**src/rtl/conv_pkg.sv**
```systemverilog
// conv_pkg: shared width, FSM state encoding and saturation limit for the conv pipeline.
package conv_pkg;
   localparam int WIDTH = 8;
   typedef enum logic [2:0] {IDLE, REQ, WAIT, WRITE, DONE} state_t;
   function automatic int sat_max(input int w);
      return 2 ** (w - 1) - 1;
   endfunction
endpackage

```
**src/rtl/pool_addr_gen.sv**
```systemverilog
// pool_addr_gen: tap/output counters with incremental read and write address bases.
module pool_addr_gen #(
   parameter int ADDR_WIDTH = 5,
   parameter int IN_H       = 4,
   parameter int IN_W       = 4,
   parameter int CH         = 1
) (
   input  logic                  clk,
   input  logic                  resetn,
   input  logic                  i_clear,
   input  logic                  i_tap_adv,
   input  logic                  i_out_adv,
   output logic [ADDR_WIDTH-1:0] o_rd_addr,
   output logic [ADDR_WIDTH-1:0] o_wr_addr,
   output logic [1:0]            o_tap,
   output logic                  o_last_tap,
   output logic                  o_last_out
);
   localparam int AW = ADDR_WIDTH;
   localparam logic [AW-1:0] C_OW_LAST = AW'(IN_W / 2 - 1);
   localparam logic [AW-1:0] C_OH_LAST = AW'(IN_H / 2 - 1);
   localparam logic [AW-1:0] C_CH_LAST = AW'(CH - 1);
   localparam logic [AW-1:0] C_ROW     = AW'(IN_W);
   localparam logic [AW-1:0] C_ROW2    = AW'(2 * IN_W);
   localparam logic [AW-1:0] C_PLANE   = AW'(IN_H * IN_W);
   localparam logic [AW-1:0] C_ONE     = AW'(1);
   localparam logic [AW-1:0] C_TWO     = AW'(2);

   logic [1:0]    r_tap;
   logic [AW-1:0] r_ocol, r_orow, r_c, r_base, r_row_base, r_ch_base, r_wr_addr;

   // r_base is the top-left tap of the current 2x2 window
   assign o_rd_addr  = r_base + (r_tap[1] ? C_ROW : '0) + (r_tap[0] ? C_ONE : '0);
   assign o_wr_addr  = r_wr_addr;
   assign o_tap      = r_tap;
   assign o_last_tap = r_tap == 2'd3;
   assign o_last_out = r_c == C_CH_LAST && r_orow == C_OH_LAST && r_ocol == C_OW_LAST;

   always_ff @(posedge clk) begin
      if (!resetn || i_clear) begin
         r_tap      <= '0;
         r_ocol     <= '0;
         r_orow     <= '0;
         r_c        <= '0;
         r_base     <= '0;
         r_row_base <= '0;
         r_ch_base  <= '0;
         r_wr_addr  <= '0;
      end else begin
         if (i_tap_adv) r_tap <= r_tap + 2'd1;
         if (i_out_adv) begin
            r_wr_addr <= r_wr_addr + C_ONE;
            if (r_ocol != C_OW_LAST) begin
               r_ocol <= r_ocol + C_ONE;
               r_base <= r_base + C_TWO;
            end else if (r_orow != C_OH_LAST) begin
               r_ocol     <= '0;
               r_orow     <= r_orow + C_ONE;
               r_row_base <= r_row_base + C_ROW2;
               r_base     <= r_row_base + C_ROW2;
            end else begin
               r_ocol     <= '0;
               r_orow     <= '0;
               r_c        <= r_c + C_ONE;
               r_ch_base  <= r_ch_base + C_PLANE;
               r_row_base <= r_ch_base + C_PLANE;
               r_base     <= r_ch_base + C_PLANE;
            end
         end
      end
   end
endmodule

```
**src/rtl/feature_relu_pool.sv**
```systemverilog
// feature_relu_pool: 2x2/2 max-pool, ReLU, shift and 8-bit saturation from feature RAM to image RAM.
module feature_relu_pool #(
   parameter int WIDTH      = conv_pkg::WIDTH,
   parameter int ADDR_WIDTH = 5,
   parameter int IN_H       = 4,
   parameter int IN_W       = 4,
   parameter int CH         = 1,
   parameter int SHIFT      = 0
) (
   input  logic                  clk,
   input  logic                  resetn,
   input  logic                  start,
   output logic                  busy,
   output logic                  done,
   output logic                  FEATURE_RAM_EN,
   output logic [ADDR_WIDTH-1:0] FEATURE_RAM_ADDRESS,
   input  logic [2*WIDTH-1:0]    FEATURE_RAM_DIN,
   input  logic                  FEATURE_RAM_DATA_VAL,
   output logic                  POOL_RAM_EN,
   output logic                  POOL_RAM_WEN,
   output logic [ADDR_WIDTH-1:0] POOL_RAM_ADDRESS,
   output logic [WIDTH-1:0]      POOL_RAM_DOUT
);
   import conv_pkg::*;

   localparam int DW = 2 * WIDTH;
   localparam logic signed [DW-1:0] C_SAT = DW'(sat_max(WIDTH));

   state_t                 r_state, w_next;
   logic signed [DW-1:0]   r_max, w_relu, w_sh;
   logic                   w_start, w_cap, w_last_tap, w_last_out;
   logic [1:0]             w_tap;

   assign w_start = start && (r_state == IDLE || r_state == DONE);
   assign w_cap   = r_state == WAIT && FEATURE_RAM_DATA_VAL;

   pool_addr_gen #(
      .ADDR_WIDTH(ADDR_WIDTH),
      .IN_H      (IN_H),
      .IN_W      (IN_W),
      .CH        (CH)
   ) u_addr (
      .clk       (clk),
      .resetn    (resetn),
      .i_clear   (w_start),
      .i_tap_adv (w_cap),
      .i_out_adv (r_state == WRITE),
      .o_rd_addr (FEATURE_RAM_ADDRESS),
      .o_wr_addr (POOL_RAM_ADDRESS),
      .o_tap     (w_tap),
      .o_last_tap(w_last_tap),
      .o_last_out(w_last_out)
   );

   always_comb begin
      w_next = r_state;
      unique case (r_state)
         IDLE, DONE: w_next = start ? REQ : r_state;
         REQ:        w_next = WAIT;
         WAIT:       w_next = FEATURE_RAM_DATA_VAL ? (w_last_tap ? WRITE : REQ) : WAIT;
         WRITE:      w_next = w_last_out ? DONE : REQ;
         default:    w_next = IDLE;
      endcase
   end

   always_ff @(posedge clk) begin
      if (!resetn) r_state <= IDLE;
      else         r_state <= w_next;
   end

   // first tap of a window loads unconditionally; later taps only if strictly greater
   always_ff @(posedge clk) begin
      if (!resetn) r_max <= '0;
      else if (w_cap && (w_tap == 2'd0 || $signed(FEATURE_RAM_DIN) > r_max)) r_max <= $signed(FEATURE_RAM_DIN);
   end

   assign w_relu = r_max[DW-1] ? '0 : r_max;
   assign w_sh   = w_relu >>> SHIFT;

   assign POOL_RAM_DOUT  = w_sh > C_SAT ? C_SAT[WIDTH-1:0] : w_sh[WIDTH-1:0];
   assign busy           = r_state == REQ || r_state == WAIT || r_state == WRITE;
   assign done           = r_state == DONE;
   assign FEATURE_RAM_EN = r_state == REQ;
   assign POOL_RAM_EN    = r_state == WRITE;
   assign POOL_RAM_WEN   = r_state == WRITE;
endmodule

```
**config.mk**
```make
export PLATFORM = ihp-sg13g2
export DESIGN_NAME = feature_relu_pool
export DESIGN_NICKNAME = d
export VERILOG_FILES = /design/src/rtl/conv_pkg.sv /design/src/rtl/pool_addr_gen.sv /design/src/rtl/feature_relu_pool.sv
export SDC_FILE = /design/constraint.sdc
export NUM_CORES = 1
export LEC_CHECK = 0
export BUFFER_PORTS_ARGS = -buffer_cell sg13g2_buf_2
export CELL_PAD_IN_SITES_DETAIL_PLACEMENT = 0
export CELL_PAD_IN_SITES_GLOBAL_PLACEMENT = 1
export CORE_MARGIN = 30
export CORE_UTILIZATION = 42
export CTS_CLUSTER_DIAMETER = 50
export DETAILED_ROUTE_END_ITERATION = 7
export GPL_ROUTABILITY_DRIVEN = 0
export PLACE_DENSITY_LB_ADDON = 0.1
export SYNTH_ARGS = -nofsm -noshare
export SYNTH_HDL_FRONTEND = slang
export SYNTH_SLANG_ARGS = --single-unit
```
**constraint.sdc**
```tcl
create_clock -name clk -period 1.4 [get_ports clk]
set_input_delay 0.21 -clock clk [delete_from_list [all_inputs] [get_ports clk]]
set_output_delay 0.21 -clock clk [all_outputs]
set_load 0.01 [all_outputs]
```
# == Word level (Yosys, flattened, before mapping) ==
# Index checks and enable logic that the tools add are counted.
# classes
n_addsub,10
mul,0
n_div,0
n_lt_le_gt_ge,2
eq_ne,10
n_shift,0
mux,13
n_bitwise,2
reduce_logical,17
# op_table
operator,count
$add 5x1->5 const B,4
$mux 5,4
$gt 16x16->1,1
$gt 15x7->1 const B,1
$mux 15,1
$pmux 3 s4,1
$add 5x5->5,2
$eq 5x1->1 const B,2
$ne 5x1->1 const B,2
$mux 3,3
$mux 8,1
$eq 3x2->1 const B,2
$add 5x2->5 const B,1
$add 5x4->5 const B,1
$add 5x5->5 const B,1
$logic_and 1x1->1,5
$logic_not 5->1,1
$logic_or 1x1->1,5
$mux 2,2
$eq 3x1->1 const B,1
$eq 3x3->1 const B,1
$logic_not 3->1,1
$reduce_and 3->1,1
$add 2x1->2 const B,1
8 further kinds,9
# word_totals
reg_bits,56
latchBits,0
ramBits,0
rom_bits,0
input_bits,20
output_inout_bits,23
word_cells,64
n_memories,0

# == Logic depth before layout (Yosys ltp) ==
# Gate-level depths: netlist of run 1.
# logic_depth
ltp_word,5
mapped_depth,9
depth_no_buf,7

# == Cells and area by module ==
# Synthesis of run 1 repeated with hierarchy kept, for this count alone.
# unflattened
cells_unflattened,355
hier_area_um2,5648.2
# by_module_without_submodules
mod,instances,cells_per_inst,area_per_inst_um2,seq_area_each_um2
pool_addr_gen,1,180,3106.2,1616.6
feature_relu_pool,1,175,2541.9,930.8

# == Worst setup path before layout of run 1 ==
# Ideal clock, no wire load.
# synth_path
kind,reg2reg
startpoint,register r_state[2]
endpoint,register u_addr.r_c[4]
setup_time_ps,122
arrival_time_ps,1311
t_required_ps,1278
path_slack_ps,-34
path_stages_with_launch,10
n_path_buf,2
period_less_slack_ps,1434
path_cell_list,dfrbpq_1 nand3b_1 buf_4 nor4_2 and2_1 buf_8 and4_1 nand2_2 xor2_1 nor2_1
# synth_via
elab_chain_cells,4
word_cells_on_any_way,7
classes_between,eq/ne: 2; reduce/logical: 5
# synth_lines
item,line_no,rtl
start: declaration,feature_relu_pool.sv:29,"state_t r_state, w_next;"
start signal: assignment,feature_relu_pool.sv:68,else r_state <= w_next;
$eq 3x3->1 / $logic_not 3->1 (equally long branches),feature_relu_pool.sv:34,assign w_start = start && (r_state == IDLE || r_state == DONE);
$logic_or 1x1->1,feature_relu_pool.sv:34,
$logic_and 1x1->1,feature_relu_pool.sv:34,
$logic_or 1x1->1,pool_addr_gen.sv:40,if (!resetn || i_clear) begin
end signal: assignment,pool_addr_gen.sv:64,r_c <= r_c + C_ONE;
end: declaration,pool_addr_gen.sv:30,"logic [AW-1:0] r_ocol, r_orow, r_c, r_base, r_row_base, r_ch_base, r_wr_addr;"
# Several ways; a longest one is shown, not always the timed one.
# A chain may end at the register's enable or synchronous reset.

# == Final worst setup path of run 1 ==
# layout_path
startpoint,register r_max[14]
endpoint,register r_max[12]
# layout_via
elab_chain_cells,3
# layout_lines
item,line_no,rtl
start: declaration,feature_relu_pool.sv:30,"logic signed [DW-1:0] r_max, w_relu, w_sh;"
start signal: assignment,feature_relu_pool.sv:74,else if (w_cap && (w_tap == 2'd0 || $signed(FEATURE_RAM_DIN) > r_max)) r_max <= $signed(FEATURE_RAM_DIN);
$gt 16x16->1,feature_relu_pool.sv:74,
$logic_or 1x1->1,feature_relu_pool.sv:74,
$logic_and 1x1->1,feature_relu_pool.sv:74,
# Every way passes these cells.

==> results of run 1 <==
sequential cells by signal (all words and copies together) (netlist names):
| name | cells |
|---|---|
| r_state | 3 |
| r_max | 16 |
| u_addr.r_base | 5 |
| u_addr.r_c | 5 |
| u_addr.r_ch_base | 1 |
| u_addr.o_tap | 2 |
| u_addr.r_orow | 5 |
| u_addr.o_wr_addr | 5 |
| u_addr.r_row_base | 5 |
| u_addr.r_ocol | 5 |
stage by stage:
step | utilization | area, sq um | setup slack [ns]
floorplan | - | 5839 | 0.009621
global placement | 0.5006 | 6457 | -0.09803
detailed placement | 0.5006 | 6457 | -0.1451
finish | 0.5221 | 6735 | -0.01586
global route | 0.5221 | 6735 | -0.1217
CTS | 0.5148 | 6641 | -0.03071
tightest hold or removal path, stage by stage:
cell and delay (ns):
buf_2 0.07, nand2b_1 0.07, a21oi_1 0.05
power groups by stage:
stage / Clock [W] / Combinational [W] / Sequential, W
6_report: 0.000572 / 0.000248 / 0.00203
5_1_grt: 0.000650 / 0.000281 / 0.00203
4_1_cts: 0.000607 / 0.000249 / 0.00203
3_5_place_dp: 0 / 0.000246 / 0.00206
3_3_place_gp: 0 / 0.000245 / 0.00206
2_1_floorplan: 0 / 0.000142 / 0.00206
timing repair:
action                     CTS  global route
setup endpoints to repair   17            30
pin swaps                    5             6
setup buffers                4             8
resized for setup            1            10
metal layers:
metal   part of all wire  global-route usage
Metal2              0.61              0.1201
Metal3              0.38             0.06049
Metal4             0.011                   0
Metal5                 0                   0
kinds of logic after synthesis:
| logic type | count (synthesis) | synth area share |
|---|---|---|
| DFF | 52 | 0.4666 |
| and+or+nand+nor | 163 | 0.2642 |
| buffers and inverters | 36 | 0.04686 |
| AOI/OAI and AO/OA | 40 | 0.07077 |
| xor gates and xnor gates | 36 | 0.09571 |
| muxes | 16 | 0.05317 |
| other | 2 | 0.002659 |
worst max path at each step:
stage                     slack (ns)  cells after the start                start       endpoint
final                          -0.02                      9            r_max[14]      r_max[12]
after global placement          -0.1                     10  FEATURE_RAM_DIN[13]      r_max[10]
after detailed placement       -0.15                     10  FEATURE_RAM_DIN[13]      r_max[12]
after CTS                      -0.03                      9            r_max[14]      r_max[12]
after global routing           -0.12                      9            r_max[14]      r_max[12]
after floorplan                 0.01                      9           r_state[2]  u_addr.r_c[4]
layout make-up:
cell class | instances | area, sq um
clock buffers | 9 | 130.6
clock inverters | 4 | 21.77
fillers | 791 | 6165
inverters | 21 | 116.1
multi-input cells | 255 | 2644
flip-flops and latches | 52 | 2553
tie cells | 53 | 384.7
repair buffers | 104 | 885.4
layout by cell type, fill, tap and decap left out, types with 2 or more instances in the layout:
cell type | Yosys | layout
buf_2 | 1 | 46
nor3_1 | 9 | 9
a221oi_1 | 3 | 3
buf_1 | 11 | 54
o21ai_1 | 10 | 10
nand3_1 | 6 | 6
nand2b_1 | 15 | 15
dfrbpq_2 | 0 | 3
nor2_1 | 50 | 50
nand3b_1 | 3 | 3
nor2b_1 | 15 | 15
tiehi | 1 | 52
xor2_1 | 15 | 15
xnor2_1 | 21 | 21
inv_1 | 21 | 24
a21oi_1 | 24 | 24
a22oi_1 | 2 | 2
nor4_2 | 3 | 3
and4_1 | 2 | 2
buf_8 | 1 | 2
nand4_1 | 6 | 6
or2_1 | 3 | 3
mux2_1 | 16 | 16
nand2_1 | 17 | 17
buf_4 | 2 | 11
dfrbpq_1 | 52 | 49
nor4_1 | 5 | 5
and2_1 | 27 | 26
==> impl_metrics.py, run 1 <==
metrics = {
    "clocking": {
        "clk_pin_slew_worst_paths_ns": 0.05,
        "ctsHoldBuffers": 0,
        "cts_tree": "built",
        "clock-sinks": 52,
        "cts_max_level": 3,
        "cts_root_buf": "buf_4",
        "clock_latency_ns": 0.23,
        "cts_made_buffers": 9,
        "clk_path_buf_depth": 2,
    },
    "sta": {
        "setup_viol": 15,
        "fin_crit_sh": 1.011,
        "setup_ws_ns": -0.01586,
        "slew_headroom": 0.9271,
        "min_period_ns": 1.416,
        "drv_fanout": 0,
        "fin_skew_ns": 0.005585,
        "finalHoldViolations": 0,
        "tightest_slew_ns": 0.1828,
        "tns_ns": -0.09493,
        "grt_setup_unrepaired": "yes",
        "holdWs_ns": 0.1998,
        "slew_viol_final": 0,
        "fmax_mhz": 706.3,
    },
    "synthesis": {
        "syn_inst": 345,
        "yosys_warnings": 1,
        "synth_top_area_frac": 0.4666,
        "ys_ff_latch": 52,
        "synth-seq-area-share": 0.4666,
        "synthesis.area_sq_um": 5460,
        "synth.most_common_cell": "dfrbpq_1",
        "syn_area_per_cell_sq_um": 15.82,
        "synth_top_cell_by_area": "dfrbpq_1",
        "ys_types": 31,
        "synth_area_leaders": "dfrbpq_1 47%, nor2_1 6.6%, xnor2_1 5.6%",
        "yosys-top-cells-count": "52 x dfrbpq_1, 50 x nor2_1, 27 x and2_1",
        "synth-main-ff-cell": "dfrbpq_1",
    },
    "setup_path": {
        "critPathTopFamily": "simple AND/OR/NAND/NOR gates",
        "worstSetupEndpointType": "flop",
        "path_class": "reg -> reg",
        "path_max_fanout": 8,
        "critPathLaunchType": "flop",
        "path_buf_inv": 2,
        "ff2ff_path_depth": 9,
        "cp_slowest_cell": "dfrbpq_2",
        "required_ns": 1.52,
        "r2r-start": "r_max[14]",
        "rrSetupSlack_ns": -0.02,
        "arrival_ns": 1.53,
        "critical_path.cell_chain": "nand2b_1, and4_1, nand4_1, a21oi_1, o21ai_1, a221oi_1, buf_2, buf_8, mux2_1",
        "r2r-end": "r_max[12]",
        "slowest_delay_ns": 0.20,
    },
    "layout": {
        "layoutNonFillerInstCount": 498,
        "insertedDiodeCount": 0,
        "final_net_count": 516,
        "layout-drive-gt1-share": 0.1365,
        "area_delta_synth_final_pct": 23.36,
    },
    "place": {
        "dpl.cell_count": 473,
        "io_buffers": 41,
        "hpwl_mm": 7.799,
    },
    "detailed_routing": {
        "totalWireLength_mm": 9.865,
        "wl_metal3_mm": 3.702,
        "drcViolationCount": 0,
        "vias": 2456,
        "wl_metal4_um": 104,
        "wl_per_cell_um": 19.81,
        "wl_metal2_mm": 6.059,
        "drt_iter0_drc": 102,
        "via_per_inst": 4.932,
        "drt_first_pass_iters": 4,
        "drt.antenna.violating_nets": 0,
    },
    "global_route": {
        "grt.overflow.total": 0,
        "grt_pass1_wl_mm": 15.43,
        "grt_util_all_layers": 0.04343,
        "antenna_found_initial": 0,
        "grt_max_degree": 9,
        "grt_pass1_vias": 2535,
    },
    "floorplanning": {
        "die_y_um": 174.0,
        "die_w_um": 174.0,
        "fp-row-count": 30,
        "start_util": 0.4232,
        "die_area_sq_um": 30280,
        "nWellTaps": 0,
        "num_io_pins": 43,
        "core_sq_um": 12900,
    },
    "power_and_ir_drop": {
        "cellLeakagePower_nw": 401.2,
        "power.total_w": 0.002849,
        "p_sw_frac": 0.1642,
        "comb_power_share": 0.087,
        "p_seq_frac": 0.712,
        "p_sw_w": 0.0004678,
        "p_int_w": 0.002381,
        "power_density_nw_per_um2": 423.0,
        "p_clk_frac": 0.201,
        "ir_worst_vdd_mv": 3.236,
    },
    "min_path": {
        "min_path_type": "in -> reg",
        "hp-start": "start",
        "min_to": "r_state[2]",
        "hold_depth": 3,
    },
    "run_status": {
        "status": "finished, violations left",
        "violations": "negative setup slack",
    },
    "run": {
        "drv_cap": 0,
    },
}
Note: power is estimated with default switching activity, not from simulation.
==> run 2, diff against run 1 <==
Settings changed: SETUP_SLACK_MARGIN set to 0.1.
==> run 2 against run 1 <==
Net effect: the flow now finishes without violations; flip-flop and latch count did not move; maximum frequency rose by 1.2%; die area did not move; wire length rose by 3.0%; critical path depth fell by 1; core utilization rose by 1.0 points; sequential power barely moved; clock-buffer cell count rose by 3; global-route usage rose by 0.089 points.
==> impl_metrics.py, run 2 (same netlist as run 1, synthesis figures left out) <==
metrics = {
    "detailed_routing": {
        "vias": 2486,
        "drt.antenna.violating_nets": 0,
        "wl_per_cell_um": 20.20,
        "drt_iter0_drc": 99,
        "totalWireLength_mm": 10.16,
        "drt_first_pass_iters": 4,
        "via_per_inst": 4.942,
        "drcViolationCount": 0,
    },
    "layout": {
        "area_delta_synth_final_pct": 25.79,
        "top_register": "r_max",
        "insertedDiodeCount": 0,
        "layout_commonest_cell": "buf_1",
        "fin_util": 0.5323,
        "final_net_count": 518,
        "final_cell_mix": "56 x buf_1, 52 x tiehi, 50 x nor2_1, 46 x buf_2, 45 x dfrbpq_1",
        "layout-drive-gt1-share": 0.1670,
        "largest_register_ffs": 16,
        "layoutNonFillerInstCount": 503,
    },
    "sta": {
        "drv_fanout": 0,
        "slew_viol_final": 0,
        "grt_setup_unrepaired": "yes",
        "slew_headroom": 0.9188,
        "holdWs_ns": 0.1978,
        "fmax_mhz": 714.8,
        "min_period_ns": 1.399,
        "finalHoldViolations": 0,
        "fin_crit_sh": 0.9992,
        "tightest_slew_ns": 0.2035,
        "setup_viol": 0,
        "fin_skew_ns": 0.003810,
    },
    "run_status": {
        "status": "finished clean",
    },
    "floorplanning": {
        "die_w_um": 174.0,
        "fp-row-count": 30,
        "die_y_um": 174.0,
        "start_util": 0.4232,
        "num_io_pins": 43,
        "nWellTaps": 0,
        "core_sq_um": 12900,
        "die_area_sq_um": 30280,
    },
    "setup_path": {
        "cp.depth": 8,
        "path_buf_inv": 1,
        "cp_slowest_cell": "dfrbpq_2",
        "ff2ff_path_depth": 8,
        "path_max_fanout": 8,
        "critical_path.cell_chain": "xnor2_1, and4_1, nand4_1, a21oi_1, o21ai_1, a221oi_1, buf_4, mux2_1",
        "slowest_delay_ns": 0.20,
        "arrival_ns": 1.52,
        "required_ns": 1.52,
        "path_class": "reg -> reg",
        "worstSetupEndpointType": "flop",
        "critPathTopFamily": "compound AO/OA/AOI/OAI gates",
        "critPathLaunchType": "flop",
    },
    "power_and_ir_drop": {
        "power_density_nw_per_um2": 422.5,
        "cellLeakagePower_nw": 400.3,
        "ir_worst_vdd_mv": 4.262,
    },
    "place": {
        "io_buffers": 41,
        "dpl.cell_count": 467,
        "hpwl_mm": 7.918,
    },
    "global_route": {
        "grt_max_degree": 9,
        "grt_pass1_wl_mm": 15.64,
        "grt.overflow.total": 0,
        "grt_util_all_layers": 0.04432,
        "antenna_found_initial": 0,
        "grt_pass1_vias": 2500,
    },
    "clocking": {
        "cts_made_buffers": 9,
        "clk_path_buf_depth": 2,
        "clock_latency_ns": 0.23,
        "clock-sinks": 52,
        "cts_max_level": 3,
        "clk_pin_slew_worst_paths_ns": 0.05,
        "cts_tree": "built",
        "ctsHoldBuffers": 0,
        "cts_root_buf": "buf_4",
    },
    "min_path": {
        "hold_depth": 3,
        "min_path_type": "in -> reg",
    },
    "run": {
        "drv_cap": 0,
    },
}
-- run 2: final cells by class --
cell class,count,area (sq um)
flip-flops and latches,52,2560
tie cells,53,384.7
clock buffers,12,152.4
repair buffers,106,930.8
fillers,766,6033
inverters,21,116.1
multi-input cells,255,2702
clock inverters,4,21.77
-- run 2: worst register-to-register path, delay by kind of cell, from the launching register on --
| kind | cells | stage delay [ns] |
|---|---|---|
| simple gates | 2 | 0.31 |
| flops | 1 | 0.20 |
| xor+xnor | 1 | 0.09 |
| compound gates | 3 | 0.34 |
| buf+inv | 1 | 0.19 |
| mux | 1 | 0.17 |
-- run 2: power breakdown --
group	internal [W]	total [W]	switching, W
logic	0.000120	0.000261	0.000140
registers	0.00202	0.00203	0.00000885
clock network	0.000270	0.000610	0.000340
-- run 2: worst paths after layout --
check	start	endpoint	slack (ns)
worst max register to register	r_max[13]	r_max[1]	0.001
worst min-delay path	start	r_state[2]	0.20
worst min register to register	u_addr.r_row_base[0]	u_addr.r_row_base[0]	0.28
worst max-delay path	r_max[13]	r_max[1]	0.001
-- run 2: metal layers --
metal	vias to the layer above	track usage	wire length, um
Metal1	1432	-	-
Metal5	-	0	0
Metal3	23	0.06489	4022
Metal4	0	0	113
Metal2	1031	0.1185	6025
-- run 2: what timing repair did --
action	in CTS	in global routing
cloned	0	0
endpoints found under the setup margin	26	33
setup buffers	2	18
resized for setup	9	13
pin swaps	8	8
-- run 2: metrics by stage --
stage / instance area (sq um) / setup slack [ns] / power, W / setup TNS (ns)
3_5_place_dp: 6441 / -0.09443 / 0.002306 / -1.447
3_3_place_gp: 6441 / -0.07612 / 0.002306 / -1.167
6_report: 6868 / 0.001070 / 0.002902 / 0
4_1_cts: 6657 / -0.02013 / 0.002923 / -0.2590
2_1_floorplan: 5848 / 0.06296 / 0.002202 / 0
5_1_grt: 6868 / -0.1123 / 0.003010 / -1.593
==> run 3, diff against run 2 <==
Settings changed: BUFFER_PORTS_ARGS -buffer_cell sg13g2_buf_2 to unset, CTS_BUF_LIST set to sg13g2_buf_8, DONT_BUFFER_PORTS set to 1.
==> run 3 against run 2 <==
Net effect: the flow now finishes with violations (negative setup slack); critical path type unchanged; core utilization is 4.2 points lower; worst hold slack got worse by 0.028 ns; largest cell class unchanged; sequential power about the same; highest routed layer unchanged; non-clock buffer count is 63 lower; power rose by 7.0%.
==> impl_metrics.py, run 3 (same netlist as run 1, synthesis figures left out) <==
metrics = {
    "detailed_routing": {
        "vias": 2323,
        "drt_first_pass_iters": 4,
        "wl_per_cell_um": 22.57,
        "drcViolationCount": 0,
        "drt.antenna.violating_nets": 0,
        "drt_iter0_drc": 51,
        "totalWireLength_mm": 9.929,
        "via_per_inst": 5.280,
    },
    "run": {
        "drv_cap": 0,
    },
    "clocking": {
        "cts_root_buf": "buf_8",
        "clk_path_buf_depth": 2,
        "cts_tree": "built",
        "ctsHoldBuffers": 0,
        "clock_latency_ns": 0.18,
        "cts_made_buffers": 9,
        "cts_max_level": 3,
        "clock-sinks": 52,
        "clk_pin_slew_worst_paths_ns": 0.03,
    },
    "floorplanning": {
        "die_w_um": 174.0,
        "core_sq_um": 12900,
        "start_util": 0.4232,
        "die_y_um": 174.0,
        "nWellTaps": 0,
        "die_area_sq_um": 30280,
        "fp-row-count": 30,
        "num_io_pins": 43,
    },
    "global_route": {
        "grt_max_degree": 21,
        "grt.overflow.total": 0,
        "grt_pass1_vias": 2391,
        "grt_pass1_wl_mm": 15.14,
        "grt_util_all_layers": 0.04381,
        "antenna_found_initial": 0,
    },
    "power_and_ir_drop": {
        "p_int_w": 0.002594,
        "power_density_nw_per_um2": 490.7,
        "p_seq_frac": 0.657,
        "p_clk_frac": 0.283,
        "cellLeakagePower_nw": 426.3,
        "p_sw_w": 0.0005106,
        "comb_power_share": 0.060,
        "ir_worst_vdd_mv": 4.102,
        "p_sw_frac": 0.1644,
    },
    "layout": {
        "final_net_count": 455,
        "seq_area_sq_um": 2555,
        "top_register": "r_max",
        "largest_register_ffs": 16,
        "multi_input_area_sq_um": 2656,
        "nFillCells": 799,
        "final_cell_mix": "52 x tiehi, 50 x nor2_1, 48 x dfrbpq_1, 36 x buf_1, 27 x inv_1",
        "layoutNonFillerInstCount": 440,
        "layout_commonest_cell": "tiehi",
        "area_delta_synth_final_pct": 15.92,
        "insertedDiodeCount": 0,
        "layout-drive-gt1-share": 0.06591,
    },
    "setup_path": {
        "required_ns": 1.46,
        "critPathLaunchType": "flop",
        "path_max_fanout": 8,
        "worstSetupEndpointType": "flop",
        "path_class": "reg -> reg",
        "arrival_ns": 1.47,
    },
    "sta": {
        "slew_viol_final": 0,
        "fin_crit_sh": 1.013,
        "fmax_mhz": 705.4,
        "holdWs_ns": 0.1699,
        "finalHoldViolations": 0,
        "drv_fanout": 0,
        "setup_viol": 9,
        "fin_skew_ns": 0.003594,
        "tightest_slew_ns": 0.2051,
        "min_period_ns": 1.418,
        "setup_ws_ns": -0.01766,
        "slew_headroom": 0.9182,
        "grt_setup_unrepaired": "yes",
    },
    "place": {
        "io_buffers": 0,
        "hpwl_mm": 7.647,
        "dpl.cell_count": 410,
    },
    "run_status": {
        "violations": "negative setup slack",
        "status": "finished, violations left",
    },
    "min_path": {
        "min_path_type": "in -> reg",
    },
}
==> run 3: cell types whose count changed in the layout (fill, tap and decap cells not counted), sizes merged <==
cell,change
buf,-66
inv,+3
==> run 3: power groups by stage <==
stage,Combinational (W),Sequential [W],Clock [W]
after floorplan,0.000142,0.00206,0
after global routing,0.000211,0.00204,0.000965
after global placement,0.000181,0.00206,0
after CTS,0.000185,0.00204,0.000916
final,0.000187,0.00204,0.000878
after detailed placement,0.000180,0.00206,0
==> run 3: critical path, stage by stage (launching register included) <==
cell,delay (ns)
dfrbpq_2,0.19
nand2b_1,0.08
and4_1,0.17
nand4_1,0.13
a21oi_1,0.10
o21ai_1,0.07
a221oi_1,0.18
buf_4,0.20
mux2_1,0.18
==> run 3: timing repair <==
item	4_1_cts	5_1_grt
pin swaps	4	7
setup endpoints to repair	22	28
gates cloned	0	0
gates resized for setup	4	8
endpoints found under the hold margin	0	0
setup buffers	4	10
==> run 3: layout make-up <==
type                            count  area share
Inverter                           21     0.01835
Timing Repair Buffer               43     0.05791
Multi-Input combinational cell    255      0.4197
Clock inverter                      7    0.006021
Tie cell                           53     0.06078
Clock buffer                        9     0.03354
Sequential cell                    52      0.4037
==> run 3: path summary, 6_finish.rpt <==
| kind | from | endpoint | slack [ns] | depth (start not counted) |
|---|---|---|---|---|
| setup / recovery | r_max[14] | r_max[4] | -0.02 | 8 |
| hold / removal | start | r_state[2] | 0.17 | 2 |
| setup reg to reg | r_max[14] | r_max[4] | -0.02 | 8 |
| hold reg to reg | u_addr.r_row_base[1] | u_addr.r_row_base[1] | 0.27 | 1 |
==> run 3: through the flow <==
step	setup WS, ns	TNS [ns]	area, sq um	util	power (W)
after global routing	-0.1190	-1.759	6329	0.4906	0.003215
after CTS	-0.02293	-0.1287	6227	0.4827	0.003140
after detailed placement	-0.05253	-0.5522	5924	0.4592	0.002241
after global placement	-0.004492	-0.02402	5924	0.4592	0.002242
final	-0.01766	-0.07702	6329	0.4906	0.003105
after floorplan	0.06296	0	5848	-	0.002202
==> run 3: routing by layer <==
metal   up-vias  GRT usage  share of wire  routed length [um]
Metal1     1304          -              -                   -
Metal2     1015     0.1141           0.59                5838
Metal3        4    0.06647           0.41                4061
Metal4        0          0         0.0029                  29
Metal5        -          0              0                   0
